File: src/rtl/rcc_mon_pkg.sv
// Shared types and constants for the ripple-carry-counter sequence monitor.
package rcc_mon_pkg;

    typedef enum logic [1:0] {
        UNLOCKED = 2'd0,
        LOCKED   = 2'd1,
        RESYNC   = 2'd2
    } mon_state_t;

    localparam int RCC_WIDTH = 4;

endpackage

File: src/rtl/rcc_seq_monitor_sat_counter.sv
// Event counter with clear. An increment on the same edge as a clear restarts the count at 1.
module sat_counter #(
    parameter int W        = 8,
    parameter bit SATURATE = 1'b0
) (
    input  logic         clk_i,
    input  logic         rst_ni,
    input  logic         inc_i,
    input  logic         clr_i,
    output logic [W-1:0] cnt_o
);

    logic [W-1:0] cnt_q;
    logic [W-1:0] cnt_d;

    always_comb begin
        cnt_d = cnt_q;
        if (inc_i) begin
            if (clr_i) begin
                cnt_d = {{(W-1){1'b0}}, 1'b1};
            end else if (SATURATE && (&cnt_q)) begin
                cnt_d = cnt_q;
            end else begin
                cnt_d = cnt_q + 1'b1;
            end
        end else if (clr_i) begin
            cnt_d = '0;
        end
    end

    always_ff @(posedge clk_i) begin
        if (!rst_ni) begin
            cnt_q <= '0;
        end else begin
            cnt_q <= cnt_d;
        end
    end

    assign cnt_o = cnt_q;

endmodule

File: src/rtl/rcc_seq_monitor.sv
// Checks that the upstream counter advances by exactly one per enabled edge; reports wraps and errors.
module rcc_seq_monitor
    import rcc_mon_pkg::*;
#(
    parameter int WIDTH = RCC_WIDTH,
    parameter int CNT_W = 8
) (
    input  logic             clk,
    input  logic             reset,
    input  logic             en,
    input  logic             cnt_reset,
    input  logic             clr_err,
    input  logic [WIDTH-1:0] count_in,
    output logic             locked,
    output logic             wrap,
    output logic [CNT_W-1:0] wrap_cnt,
    output logic             err,
    output logic             err_sticky,
    output logic [CNT_W-1:0] err_cnt
);

    mon_state_t       state_q, state_d;
    logic [WIDTH-1:0] exp_q, exp_d;
    logic             wrap_q, wrap_d;
    logic             err_q, err_d;
    logic             sticky_q, sticky_d;
    logic             clr_eff;
    logic             match;

    assign match = (count_in == exp_q);
    // A clear is a state change, so it is ignored on held edges and during upstream reset.
    assign clr_eff = clr_err && en && !cnt_reset;

    always_ff @(posedge clk) begin
        if (!reset) begin
            state_q  <= UNLOCKED;
            exp_q    <= '0;
            wrap_q   <= 1'b0;
            err_q    <= 1'b0;
            sticky_q <= 1'b0;
        end else begin
            state_q  <= state_d;
            exp_q    <= exp_d;
            wrap_q   <= wrap_d;
            err_q    <= err_d;
            sticky_q <= sticky_d;
        end
    end

    always_comb begin
        state_d = state_q;
        exp_d   = exp_q;
        wrap_d  = 1'b0;
        err_d   = 1'b0;
        if (cnt_reset) begin
            state_d = UNLOCKED;
        end else if (en) begin
            exp_d = count_in + 1'b1;
            unique case (state_q)
                UNLOCKED: state_d = LOCKED;
                LOCKED: begin
                    if (match) begin
                        wrap_d = (count_in == '0);
                    end else begin
                        err_d   = 1'b1;
                        state_d = RESYNC;
                    end
                end
                RESYNC: begin
                    // Mismatches here stay silent so one glitch yields one error.
                    if (match) begin
                        state_d = LOCKED;
                    end
                end
                default: state_d = UNLOCKED;
            endcase
        end
    end

    always_comb begin
        sticky_d = sticky_q;
        if (err_d) begin
            sticky_d = 1'b1;
        end else if (clr_eff) begin
            sticky_d = 1'b0;
        end
    end

    sat_counter #(
        .W        (CNT_W),
        .SATURATE (1'b1)
    ) u_err_cnt (
        .clk_i  (clk),
        .rst_ni (reset),
        .inc_i  (err_d),
        .clr_i  (clr_eff),
        .cnt_o  (err_cnt)
    );

    sat_counter #(
        .W        (CNT_W),
        .SATURATE (1'b0)
    ) u_wrap_cnt (
        .clk_i  (clk),
        .rst_ni (reset),
        .inc_i  (wrap_d),
        .clr_i  (1'b0),
        .cnt_o  (wrap_cnt)
    );

    always_comb begin
        locked     = (state_q == LOCKED);
        wrap       = wrap_q;
        err        = err_q;
        err_sticky = sticky_q;
    end

endmodule

File: config.mk
export PLATFORM = asap7
export DESIGN_NAME = rcc_seq_monitor
export DESIGN_NICKNAME = d
export VERILOG_FILES = /design/src/rtl/rcc_mon_pkg.sv /design/src/rtl/rcc_seq_monitor_sat_counter.sv /design/src/rtl/rcc_seq_monitor.sv
export SDC_FILE = /design/constraint.sdc
export NUM_CORES = 1
export LEC_CHECK = 0
export BUFFER_PORTS_ARGS = -buffer_cell BUFx2_ASAP7_75t_R
export CORE_ASPECT_RATIO = 1.75
export CORE_MARGIN = 1
export CORE_UTILIZATION = 50
export CORNER = BC
export CTS_BUF_LIST = BUFx8_ASAP7_75t_R BUFx16f_ASAP7_75t_R
export DETAILED_ROUTE_END_ITERATION = 12
export HOLD_SLACK_MARGIN = 2.0
export PLACE_DENSITY = 0.81
export SYNTH_ARGS = -nofsm -noshare
export SYNTH_HDL_FRONTEND = slang
export SYNTH_SLANG_ARGS = --single-unit
File: constraint.sdc
# times in ps, capacitances in fF
create_clock -name clk -period 520 [get_ports clk]
set_input_delay 26 -clock clk [delete_from_list [all_inputs] [get_ports clk]]
set_output_delay 26 -clock clk [all_outputs]
set_load 0.5 [all_outputs]
* After elaboration in Yosys (flattened, before gate mapping) *
Index checks and enable logic that the tools add are counted.

cells by class
  multiplexer cells = 17
  reductions and logical operators = 11
  $add $sub $neg = 3
  equality and inequality tests = 6
  bitwise logic cells = 2

operators by type and width
  operator               count
  $mux W8                4
  $add A8 B1 Y8 const B  2
  $mux W1                10
  $reduce_and A8 Y1      1
  $ne A2 B2 Y1 const B   3
  $pmux W2 S3            1
  $add A4 B1 Y4 const B  1
  $eq A4 B4 Y1           1
  $logic_not A4 Y1       1
  $mux W2                2
  $reduce_and A2 Y1      2
  $reduce_and A3 Y1      1
  $eq A2 B1 Y1 const B   1
  $eq A2 B2 Y1 const B   1
  $logic_and A1 B1 Y1    2
  $logic_not A2 Y1       1
  $not A1 Y1             2
  $reduce_bool A2 Y1     1
  $reduce_or A2 Y1       1
  $logic_not A1 Y1       1

word-level totals
  logic and storage cells = 46
  output and inout bits = 20
  register bits = 25

* Longest topological paths before layout *
Gate-level depths: netlist of run 1.

  depth in word-level cells = 7
  gate-level depth with buffers = 7
  gate-level depth less buffers = 5

* Cells and area by module *
From an unflattened synthesis of run 1, not the netlist that was laid out.

unflattened totals
  cells, all modules = 152
  area, all modules = 19.144 sq um

modules (own cells, without submodules)
  module                    seq. area each (sq um)  times used  cells an instance  area an instance (sq um)
  rcc_seq_monitor           2.624                   1           58                 7.611
  sat_counter (u_err_cnt)   2.333                   1           51                 6.226
  sat_counter (u_wrap_cnt)  2.333                   1           43                 5.307

* Worst setup path before layout of run 1 *
No wires, ideal clock.

  path kind = register to register
  start = register exp_q[3]
  end = register u_wrap_cnt.cnt_q[4] (netlist: u_wrap_cnt.cnt_o[4])
  setup time = 15.0 ps
  stages on the path, launching flop included = 7
  path slack = 319.2 ps
  period minus slack after synthesis = 200.8 ps
  data required time = 505.0 ps
  buffers on the path = 1
  data arrival time = 185.8 ps
  cells stage by stage = DFFHQNx1 -> XNOR2x2 -> OR4x1 -> BUFx3 -> OR5x1 -> XNOR2x1 -> AND2x2

between the ends
  cells in the longest elaborated chain, start to end = 5

RTL lines
  element                 RTL line                           text
  from (decl)             rcc_seq_monitor.sv:23              logic [WIDTH-1:0] exp_q, exp_d;
  from (signal assigned)  rcc_seq_monitor.sv:43              exp_q <= exp_d;
  $eq A4 B4 Y1            rcc_seq_monitor.sv:30              assign match = (count_in == exp_q);
  $mux W1                 rcc_seq_monitor.sv:62              if (match) begin
  $mux W1                 rcc_seq_monitor.sv:59              unique case (state_q)
  $mux W1                 rcc_seq_monitor.sv:57              end else if (en) begin
  $mux W1                 rcc_seq_monitor.sv:55              if (cnt_reset) begin
  to (signal assigned)    rcc_seq_monitor_sat_counter.sv:35  cnt_q <= cnt_d;
  to (decl)               rcc_seq_monitor_sat_counter.sv:13  logic [W-1:0] cnt_q;

No other way between the ends.
A chain may end at the register's enable or synchronous reset.

* Final worst setup path of run 1 *
  start = register exp_q[3]
  end = register u_err_cnt.cnt_q[3] (netlist: u_err_cnt.cnt_o[3])

between the ends
  cells in the longest elaborated chain, start to end = 7
  elaborated cells between the ends (all ways) = 8
  those cells by class = eq/ne: 1; mux: 5; reduce/logical: 2

RTL lines
  element                       RTL line
  $eq A4 B4 Y1 (*)              rcc_seq_monitor.sv:30
  $mux W1 (*)                   rcc_seq_monitor.sv:62
  $mux W1 (*)                   rcc_seq_monitor.sv:59
  $mux W1 (*)                   rcc_seq_monitor.sv:57
  $mux W1 (*)                   rcc_seq_monitor.sv:55
  $reduce_bool A2 Y1 (no line)  -
  $reduce_and A2 Y1 (no line)   -
  to (signal assigned)          rcc_seq_monitor_sat_counter.sv:35
  to (decl)                     rcc_seq_monitor_sat_counter.sv:13

Mark *: on every way between the ends. The rest lies on a longest branch, timed or not.

==> results.toml, run 1 <==
[clock_tree]
clk-insertion-delay-late_ps = 36
root_buffer = "BUFx8"
numCtsBuffers = 3
postCtsSetupBuffers = 0
cts_max_path_buffers = 2
clk_pin_slew_ps = 13
tritoncts = "done"
htreeDepth = 1
cts_resized = 0
cts_sinks = 25
hold_buffers = 0

[run_status]
status = "finished clean"

[worst_setup_path]
startpoint = "exp_q[3]$_SDFFE_PN0P_"
crit_chain = "XNOR2x2, OR4x1, NAND2x1, OA211x2, OA211x2"
timing.rr.start = "exp_q[3]$_SDFFE_PN0P_"
slowest_stage = "OR4x1"
critical_path_arrival_ps = 239
path_delay_family = "simple AND/OR/NAND/NOR gates"
crit_top_cell = "OA211x2"
crit_buf_inv = 0
crit_type = "reg -> reg"
crit_path_start_kind = "flip-flop"
cp_max_fo = 14
crit_required_ps = 549
end_kind = "flip-flop"
max_stage_delay_ps = 53

[finish]
layout_common_cells = "BUFx2, INVx1, DFFHQNx1, AND3x1, NAND2x1"
diodes = 0
stdcell_area_um2 = 24.7
layout-drive-gt1-share_pct = 36.6
final_util_pct = 61.3
fill_cells = 218
area_growth_pct = 18.4
layoutNonFillerInstCount = 253
nets = 201
final_common_cell = "BUFx2"

[grt]
grt_pass1_vias = 1470
grt_pass1_wl_um = 624
grt_max_degree = 24
grtUsageTotal_pct = 6.37
grt_overflow = 0

[place]
place_area_um2 = 24.1
pre_cts_ws_ps = 306
dp_cells = 249
port_buffers = 28
place_congestion = 0.529
place_hpwl_um = 299

[synth]
syn_nets = 174
synthFlopType = "DFFHQNx1"
synth_top_area_share_pct = 35.0
synth_seq_cells = 25
avgSynthCellArea_um2 = 0.126
synth_warnings = 1
syn-instance-count = 165
synth.distinct_cells = 27
synthesis.area_um2 = 20.8
yosys.area.top_type = "DFFHQNx1"
async_reset_ff_share_pct = 0
synth_seq_area_share_pct = 35.0
netlist_top_cells_area = "DFFHQNx1, INVx1, AND3x1"

[detailed_routing]
drtIter0Drc = 36
dr_total_vias = 1538
routed_wl_um = 369
via_per_inst = 6.08
m4_length_um = 22
route.m3.wl_um = 205
drc_errors = 0
drt-pass1-iter-count = 2
wl_m2_um = 123
ant_nets = 0
dr.max_layer_used = "M5"
wl_per_cell_um = 1.46

[min_path]
holdCritStartpoint = "clr_err"
hp-class = "in -> reg"

[sta]
rsz0062_at_grt = "false"
tightest_slew_ps = 71.3
setup-tns-final_ps = 0
finalCritPeriodShare_pct = 40.5
fmax_mhz = 4750
layout_setup_ws_ps = 310
period_needed_ps = 210
fin_worst_skew_ps = 2.26
report.final.slew_viol_count = 0
slew_headroom_pct = 77.7
setup-violations-final = 0
finalHoldViolCount = 0

[flow_run]
cap_violations = 0

[floorplanning]
die_w_um = 6.88
dieArea_um2 = 72.4
die_y_um = 10.5
num_rows = 31
ios = 29
core_um2 = 40.2
start_util_pct = 51.8

[power_and_ir_drop]
p_per_area_mw_per_mm2 = 5830
p_int_mw = 0.110
leakage_nw = 15.6
netSwitchingPower_mw = 0.0336
ir_worst_vdd_uv = 2260
p_comb_share_pct = 12.4
pwr-share-clk_pct = 35.0
pwr-share-seq_pct = 52.6
swShare_pct = 23.4
## per-layer routing
| layer | GRT usage [%] | vias up |
|---|---|---|
| M7 | 0 | - |
| M6 | 0 | 0 |
| M5 | 2.73 | 0 |
| M4 | 1.52 | 20 |
| M3 | 14.5 | 97 |
| M2 | 11.8 | 814 |
| M1 | - | 607 |
## sequential cells by signal (all words and copies together) (netlist names)
name              cells
err                   1
err_sticky            1
exp_q                 4
state_q               2
u_err_cnt.cnt_o       8
u_wrap_cnt.cnt_o      8
wrap                  1
## worst register-to-register path, stage by stage (launching register included)
cell and delay (ps):
DFFHQNx1 46, XNOR2x2 29, OR4x1 53, NAND2x1 33, OA211x2 26, OA211x2 18
## power by group through the flow
stage	Sequential, mW	Clock (mW)	Combinational, mW
after floorplan	0.0778	0	0.0156
after detailed placement	0.0779	0	0.0178
after global placement	0.0779	0	0.0175
final	0.0755	0.0504	0.0178
after CTS	0.0756	0.0503	0.0178
after global routing	0.0756	0.0516	0.0186
## per-stage QoR
step / power, mW / hold slack, ps
detailed placement: 0.0957 / 43.9
floorplan: 0.0933 / 27.0
CTS: 0.144 / 16.3
finish: 0.144 / 16.8
global placement: 0.0954 / 43.5
global route: 0.146 / 17.3
## cells in the mapped netlist (4+ instances only)
cell      number
NAND2x1       11
OA21x2         4
OR2x2          5
AO21x1         5
OA211x2        8
AND2x2         7
AND3x1        12
OR5x1          5
AND4x1         5
XNOR2x1        5
XOR2x2         6
OR3x1          8
OR4x1          8
DFFHQNx1      25
INVx1         27
XNOR2x2        5
## path summary, 6_finish.rpt
| path | end | slack, ps | depth (start not counted) |
|---|---|---|---|
| hold / removal | u_err_cnt.cnt_o[2]$_SDFFE_PN0P_ | 17 | 3 |
| setup reg to reg | u_err_cnt.cnt_o[3]$_SDFFE_PN0P_ | 310 | 5 |
| setup / recovery | u_err_cnt.cnt_o[3]$_SDFFE_PN0P_ | 310 | 5 |
| hold reg to reg | u_err_cnt.cnt_o[7]$_SDFFE_PN0P_ | 44 | 1 |
## final cells by class
cell class / instances / area [µm²] / share of cell area (%)
Sequential cell: 25 / 7.29 / 29.6
Clock buffer: 3 / 0.525 / 2.13
Timing Repair Buffer: 28 / 2.04 / 8.28
Tap cell: 62 / 1.81 / 7.33
Multi-Input combinational cell: 107 / 11.8 / 47.7
Inverter: 27 / 1.18 / 4.79
Clock inverter: 1 / 0.0583 / 0.237
## logic make-up after synthesis
family | after synthesis | share of synthesized area [%]
AO/OA/AOI/OAI | 25 | 14.0
XOR/XNOR | 16 | 12.7
AND/OR/NAND/NOR | 66 | 29.8
buffers and inverters | 33 | 8.54
flip-flops | 25 | 35.0
No activity file was read; power rests on OpenSTA's default activity.
==> run 2: changes to the inputs <==
- clock period: 520 -> 210 ps (I/O delays scaled with it)
==> results.toml, run 2 (synthesis gave the netlist of run 1 again) <==
[worst_setup_path]
crit_chain = "XNOR2x2, OR4x1, OR5x1, XNOR2x1, AND2x4"
end_kind = "flip-flop"
crit_required_ps = 244
slowest_stage = "OR4x1"
crit_buf_inv = 0
critical_path_arrival_ps = 232
cp_max_fo = 10
crit_path_start_kind = "flip-flop"
max_stage_delay_ps = 47
path_delay_family = "simple AND/OR/NAND/NOR gates"
timing.rr.start = "exp_q[3]$_SDFFE_PN0P_"
startpoint = "exp_q[3]$_SDFFE_PN0P_"
crit_type = "reg -> reg"

[finish]
final_common_cell = "BUFx2"
final_util_pct = 62.3
layout_common_cells = "BUFx2, INVx1, DFFHQNx1, AND3x1, NAND2x1"
layout-drive-gt1-share_pct = 37.9
diodes = 0
area_growth_pct = 20.3
layoutNonFillerInstCount = 257
nets = 205
fill_cells = 222

[sta]
tightest_slew_ps = 61.7
report.final.slew_viol_count = 0
slew_headroom_pct = 80.7
period_needed_ps = 197
setup-tns-final_ps = 0
fmax_mhz = 5070
fin_worst_skew_ps = 1.82
finalHoldViolCount = 0
rsz0062_at_grt = "false"
layout_setup_ws_ps = 12.7
finalCritPeriodShare_pct = 93.9
whs_ps = 7.37
setup-violations-final = 0

[floorplanning]
start_util_pct = 51.8
die_y_um = 10.5
num_rows = 31
ios = 29
dieArea_um2 = 72.4
die_w_um = 6.88
core_um2 = 40.2

[detailed_routing]
drt-pass1-iter-count = 3
ant_nets = 0
dr_total_vias = 1493
wl_per_cell_um = 1.45
via_per_inst = 5.81
drc_errors = 0
drtIter0Drc = 27
routed_wl_um = 373

[flow_run]
cap_violations = 0

[power_and_ir_drop]
p_per_area_mw_per_mm2 = 14700
pwr-share-seq_pct = 50.6
p_comb_share_pct = 12.9
swShare_pct = 24.5
ir_worst_vdd_uv = 7010
netSwitchingPower_mw = 0.0902
p_int_mw = 0.278
pwr-share-clk_pct = 36.5
leakage_nw = 16.1

[clock_tree]
tritoncts = "done"
htreeDepth = 1
root_buffer = "BUFx8"
clk_pin_slew_ps = 15
clk-insertion-delay-late_ps = 36
cts_sinks = 25
numCtsBuffers = 3
postCtsSetupBuffers = 0
cts_max_path_buffers = 2

[place]
port_buffers = 28
dp_cells = 252
place_hpwl_um = 301
place_congestion = 0.492
pre_cts_ws_ps = 10.9

[run_status]
status = "finished clean"

[grt]
grt_overflow = 0
grt_pass1_wl_um = 624
grtUsageTotal_pct = 6.46
grt_max_degree = 24
grt_pass1_vias = 1468

[min_path]
holdCritStartpoint = "cnt_reset"
hp-class = "in -> reg"
## run 2: cell count changes in the layout (fill, tap and decap cells not counted)
cell   previous run  this run
BUFx3             0         3
BUFx2            28        29
INVx2             1         0
INVx6             0         1
## run 2: worst register-to-register path, stage delays in order (launching register included)
cell      delay, ps
DFFHQNx1         42
XNOR2x2          28
OR4x1            47
OR5x1            45
XNOR2x1          19
AND2x4           14
## run 2: final timing paths
path	end	slack [ps]	depth (start not counted)
worst max-delay path	u_wrap_cnt.cnt_o[7]$_SDFFE_PN0P_	13	5
worst min-delay path	state_q[0]$_SDFFE_PP0P_	7	3
worst max register to register	u_wrap_cnt.cnt_o[7]$_SDFFE_PN0P_	13	5
worst min register to register	u_err_cnt.cnt_o[7]$_SDFFE_PN0P_	44	1
## run 2: timing repair
| item | 4_1_cts | 5_1_grt |
|---|---|---|
| gates resized for setup | 0 | 0 |
| hold buffers | 1 | 0 |
| endpoints found under the hold margin | 2 | 0 |
## run 2: final cells by class
class / instances / area, µm² / share of cell area (%)
sequential: 25 / 7.29 / 29.1
inverter: 27 / 1.18 / 4.71
clock buffer: 3 / 0.525 / 2.10
tap: 62 / 1.81 / 7.22
clock inverter: 1 / 0.117 / 0.466
multi-input combinational: 107 / 11.8 / 46.9
timing repair buffer: 32 / 2.38 / 9.49
## run 2: per-layer routing
metal	wire length, µm	GRT usage, %
M2	128	12.4
M3	209	14.5
M4	19	1.63
M5	16	2.51
M6	0	0
M7	0	0
## run 2: power groups by stage
stage               sequential, mW  clock [mW]  combinational [mW]
finish                       0.186       0.134              0.0473
CTS                          0.186       0.135              0.0473
detailed placement           0.192           0              0.0466
global route                 0.186       0.142              0.0492
floorplan                    0.193           0              0.0385
global placement             0.192           0              0.0461
## run 2: through the flow
step	power [mW]	cell area, µm²
after floorplan	0.231	20.8
after global placement	0.238	24.3
after detailed placement	0.239	24.3
after CTS	0.368	25.0
after global routing	0.377	25.0
final	0.368	25.0
==> run 3: changes to the inputs <==
- SYNTH_HIERARCHICAL: not set -> 1
- SYNTH_MINIMUM_KEEP_SIZE: not set -> 0
==> results.toml, run 3 <==
[run_status]
status = "finished with violations"
violations = "negative setup slack"

[power_and_ir_drop]
p_per_area_mw_per_mm2 = 14200
total_power_mw = 0.355
ir_worst_vdd_uv = 6160
leakage_nw = 16.4

[clock_tree]
clk-insertion-delay-late_ps = 35
htreeDepth = 1
cts_max_path_buffers = 2
cts_sinks = 25
cts_resized = 0
clk_pin_slew_ps = 13
root_buffer = "BUFx8"
numCtsBuffers = 3
tritoncts = "done"

[synth]
synth.distinct_cells = 31
async_reset_ff_share_pct = 0
yosys.cell_count.top_type = "INVx1"
syn-instance-count = 152
avgSynthCellArea_um2 = 0.126
synth_seq_cells = 25
yosys.area.top_type = "DFFHQNx1"
synthFlopType = "DFFHQNx1"
netlist_top_cells_area = "DFFHQNx1, INVx1, XNOR2x1"
synth_seq_area_share_pct = 38.1
synth_common_cells = "INVx1, DFFHQNx1, AND3x1, NAND2x1"
synthesis.area_um2 = 19.1
synth_warnings = 34
synth_top_area_share_pct = 38.1

[grt]
grt_max_degree = 15
grtUsageTotal_pct = 6.73
grt_pass1_wl_um = 588
use_m4_pct = 2.30
use_m2_pct = 11.0
grt_pass1_vias = 1497
grt_overflow = 0
m3_usage_pct = 16.1
top_usage_layer = "M3"

[detailed_routing]
wl_m2_um = 109
wl_per_cell_um = 1.37
dr_total_vias = 1448
drtIter0Drc = 26
ant_nets = 0
routed_wl_um = 358
drc_errors = 0
drt-pass1-iter-count = 3
route.m3.wl_um = 210
via_per_inst = 5.53
m4_length_um = 22

[worst_setup_path]
max_stage_delay_ps = 42
path_delay_family = "simple AND/OR/NAND/NOR gates"
crit_required_ps = 241
crit_type = "reg -> reg"
slowest_stage = "DFFHQNx1"
crit_chain = "XNOR2x1, OR4x2, OR5x1, INVx2, INVx3, OR5x1, XNOR2x1, AND2x4"
critical_path_arrival_ps = 250
crit_buf_inv = 2
cp.depth = 8
reg2reg_depth = 8
crit_path_start_kind = "flip-flop"
cp_max_fo = 7
end_kind = "flip-flop"

[finish]
layout-drive-gt1-share_pct = 42.6
multiInputGateArea_um2 = 10.4
diodes = 0
final_common_cell = "BUFx2"
fill_cells = 205
layout_common_cells = "BUFx2, INVx1, DFFHQNx1, BUFx3"
stdcell_area_um2 = 25.0
nets = 212
regArea_um2 = 7.29
layoutNonFillerInstCount = 262
final_util_pct = 66.4
area_growth_pct = 30.5

[floorplanning]
start_util_pct = 50.9
core_um2 = 37.6
dieArea_um2 = 68.0
die_y_um = 10.2
die_w_um = 6.68
ios = 29
num_rows = 30

[place]
dp_cells = 252
port_buffers = 28
place_area_um2 = 23.9
place_hpwl_um = 293
place_congestion = 0.525
pre_cts_ws_ps = -10.5

[flow_run]
cap_violations = 0

[min_path]
min_path_cells = 3
hp-class = "in -> reg"

[sta]
setup-tns-final_ps = -14.8
setup-violations-final = 3
tightest_slew_ps = 43.1
finalCritPeriodShare_pct = 104
whs_ps = 2.72
fmax_mhz = 4570
report.final.slew_viol_count = 0
fin_worst_skew_ps = 1.44
layout_setup_ws_ps = -8.63
finalHoldViolCount = 0
rsz0062_at_grt = "true"
period_needed_ps = 219
slew_headroom_pct = 86.5
==> run 3: changes by cell type after synthesis, moves of 3 or more <==
cell and change:
OR2x2 -4, OR4x2 +4, BUFx2 -3, XNOR2x2 -3, OR3x1 -5, XOR2x2 -4, AND4x1 -4, INVx2 +3
==> run 3: layout make-up <==
type	count	share of cell area, %
timing repair buffer	44	13.5
tap	60	7.01
multi-input combinational	95	41.7
tie	3	0.525
clock buffer	3	2.10
inverter	31	5.78
sequential	25	29.2
clock inverter	1	0.175
==> run 3: layer usage <==
layer / share of wire [%] / up-vias
M1: - / 603
M3: 59 / 51
M4: 6.1 / 17
M7: 0 / -
M2: 30 / 777
M5: 3.9 / 0
M6: 0 / 0
==> run 3: worst paths after layout <==
check | from | slack [ps] | end
max | exp_q[3]$_SDFFE_PN0P_ | -9 | u_wrap_cnt/cnt_o[7]$_SDFFE_PN0P_
min | count_in[3] | 3 | wrap$_SDFF_PN0_
max reg2reg | exp_q[3]$_SDFFE_PN0P_ | -9 | u_wrap_cnt/cnt_o[7]$_SDFFE_PN0P_
min reg2reg | u_err_cnt/cnt_o[7]$_SDFFE_PN0P_ | 43 | u_err_cnt/cnt_o[7]$_SDFFE_PN0P_
==> run 3: kinds of logic (layout without fill, tap and decap cells) <==
logic type / Yosys count / in the layout / share of synthesized area (%)
buffers and inverters: 31 / 79 / 7.31
XOR/XNOR: 11 / 11 / 9.75
AO/OA/AOI/OAI: 23 / 23 / 13.3
other: 1 / 3 / 0.228
AND/OR/NAND/NOR: 61 / 61 / 31.3
flip-flops: 25 / 25 / 38.1
==> run 3: timing repair <==
action                                  in CTS  in global routing
setup buffers                                1                  1
endpoints found under the setup margin       3                  4
hold buffers                                 4                  0
endpoints found under the hold margin        3                  0
pin swaps                                    1                  1
==> run 3: report_power, final <==
part	leakage (nW)	total, mW	internal (mW)	switching, mW
Combinational	11.8	0.0452	0.0241	0.0211
Sequential	4.11	0.187	0.183	0.00323
Clock	0.473	0.123	0.0662	0.0571
Total	16.4	0.355	0.274	0.0814
==> run 3: tightest hold or removal path, cell delays in order <==
cell	delay, ps
BUFx2	14
OR4x1	16
NOR2x1	9
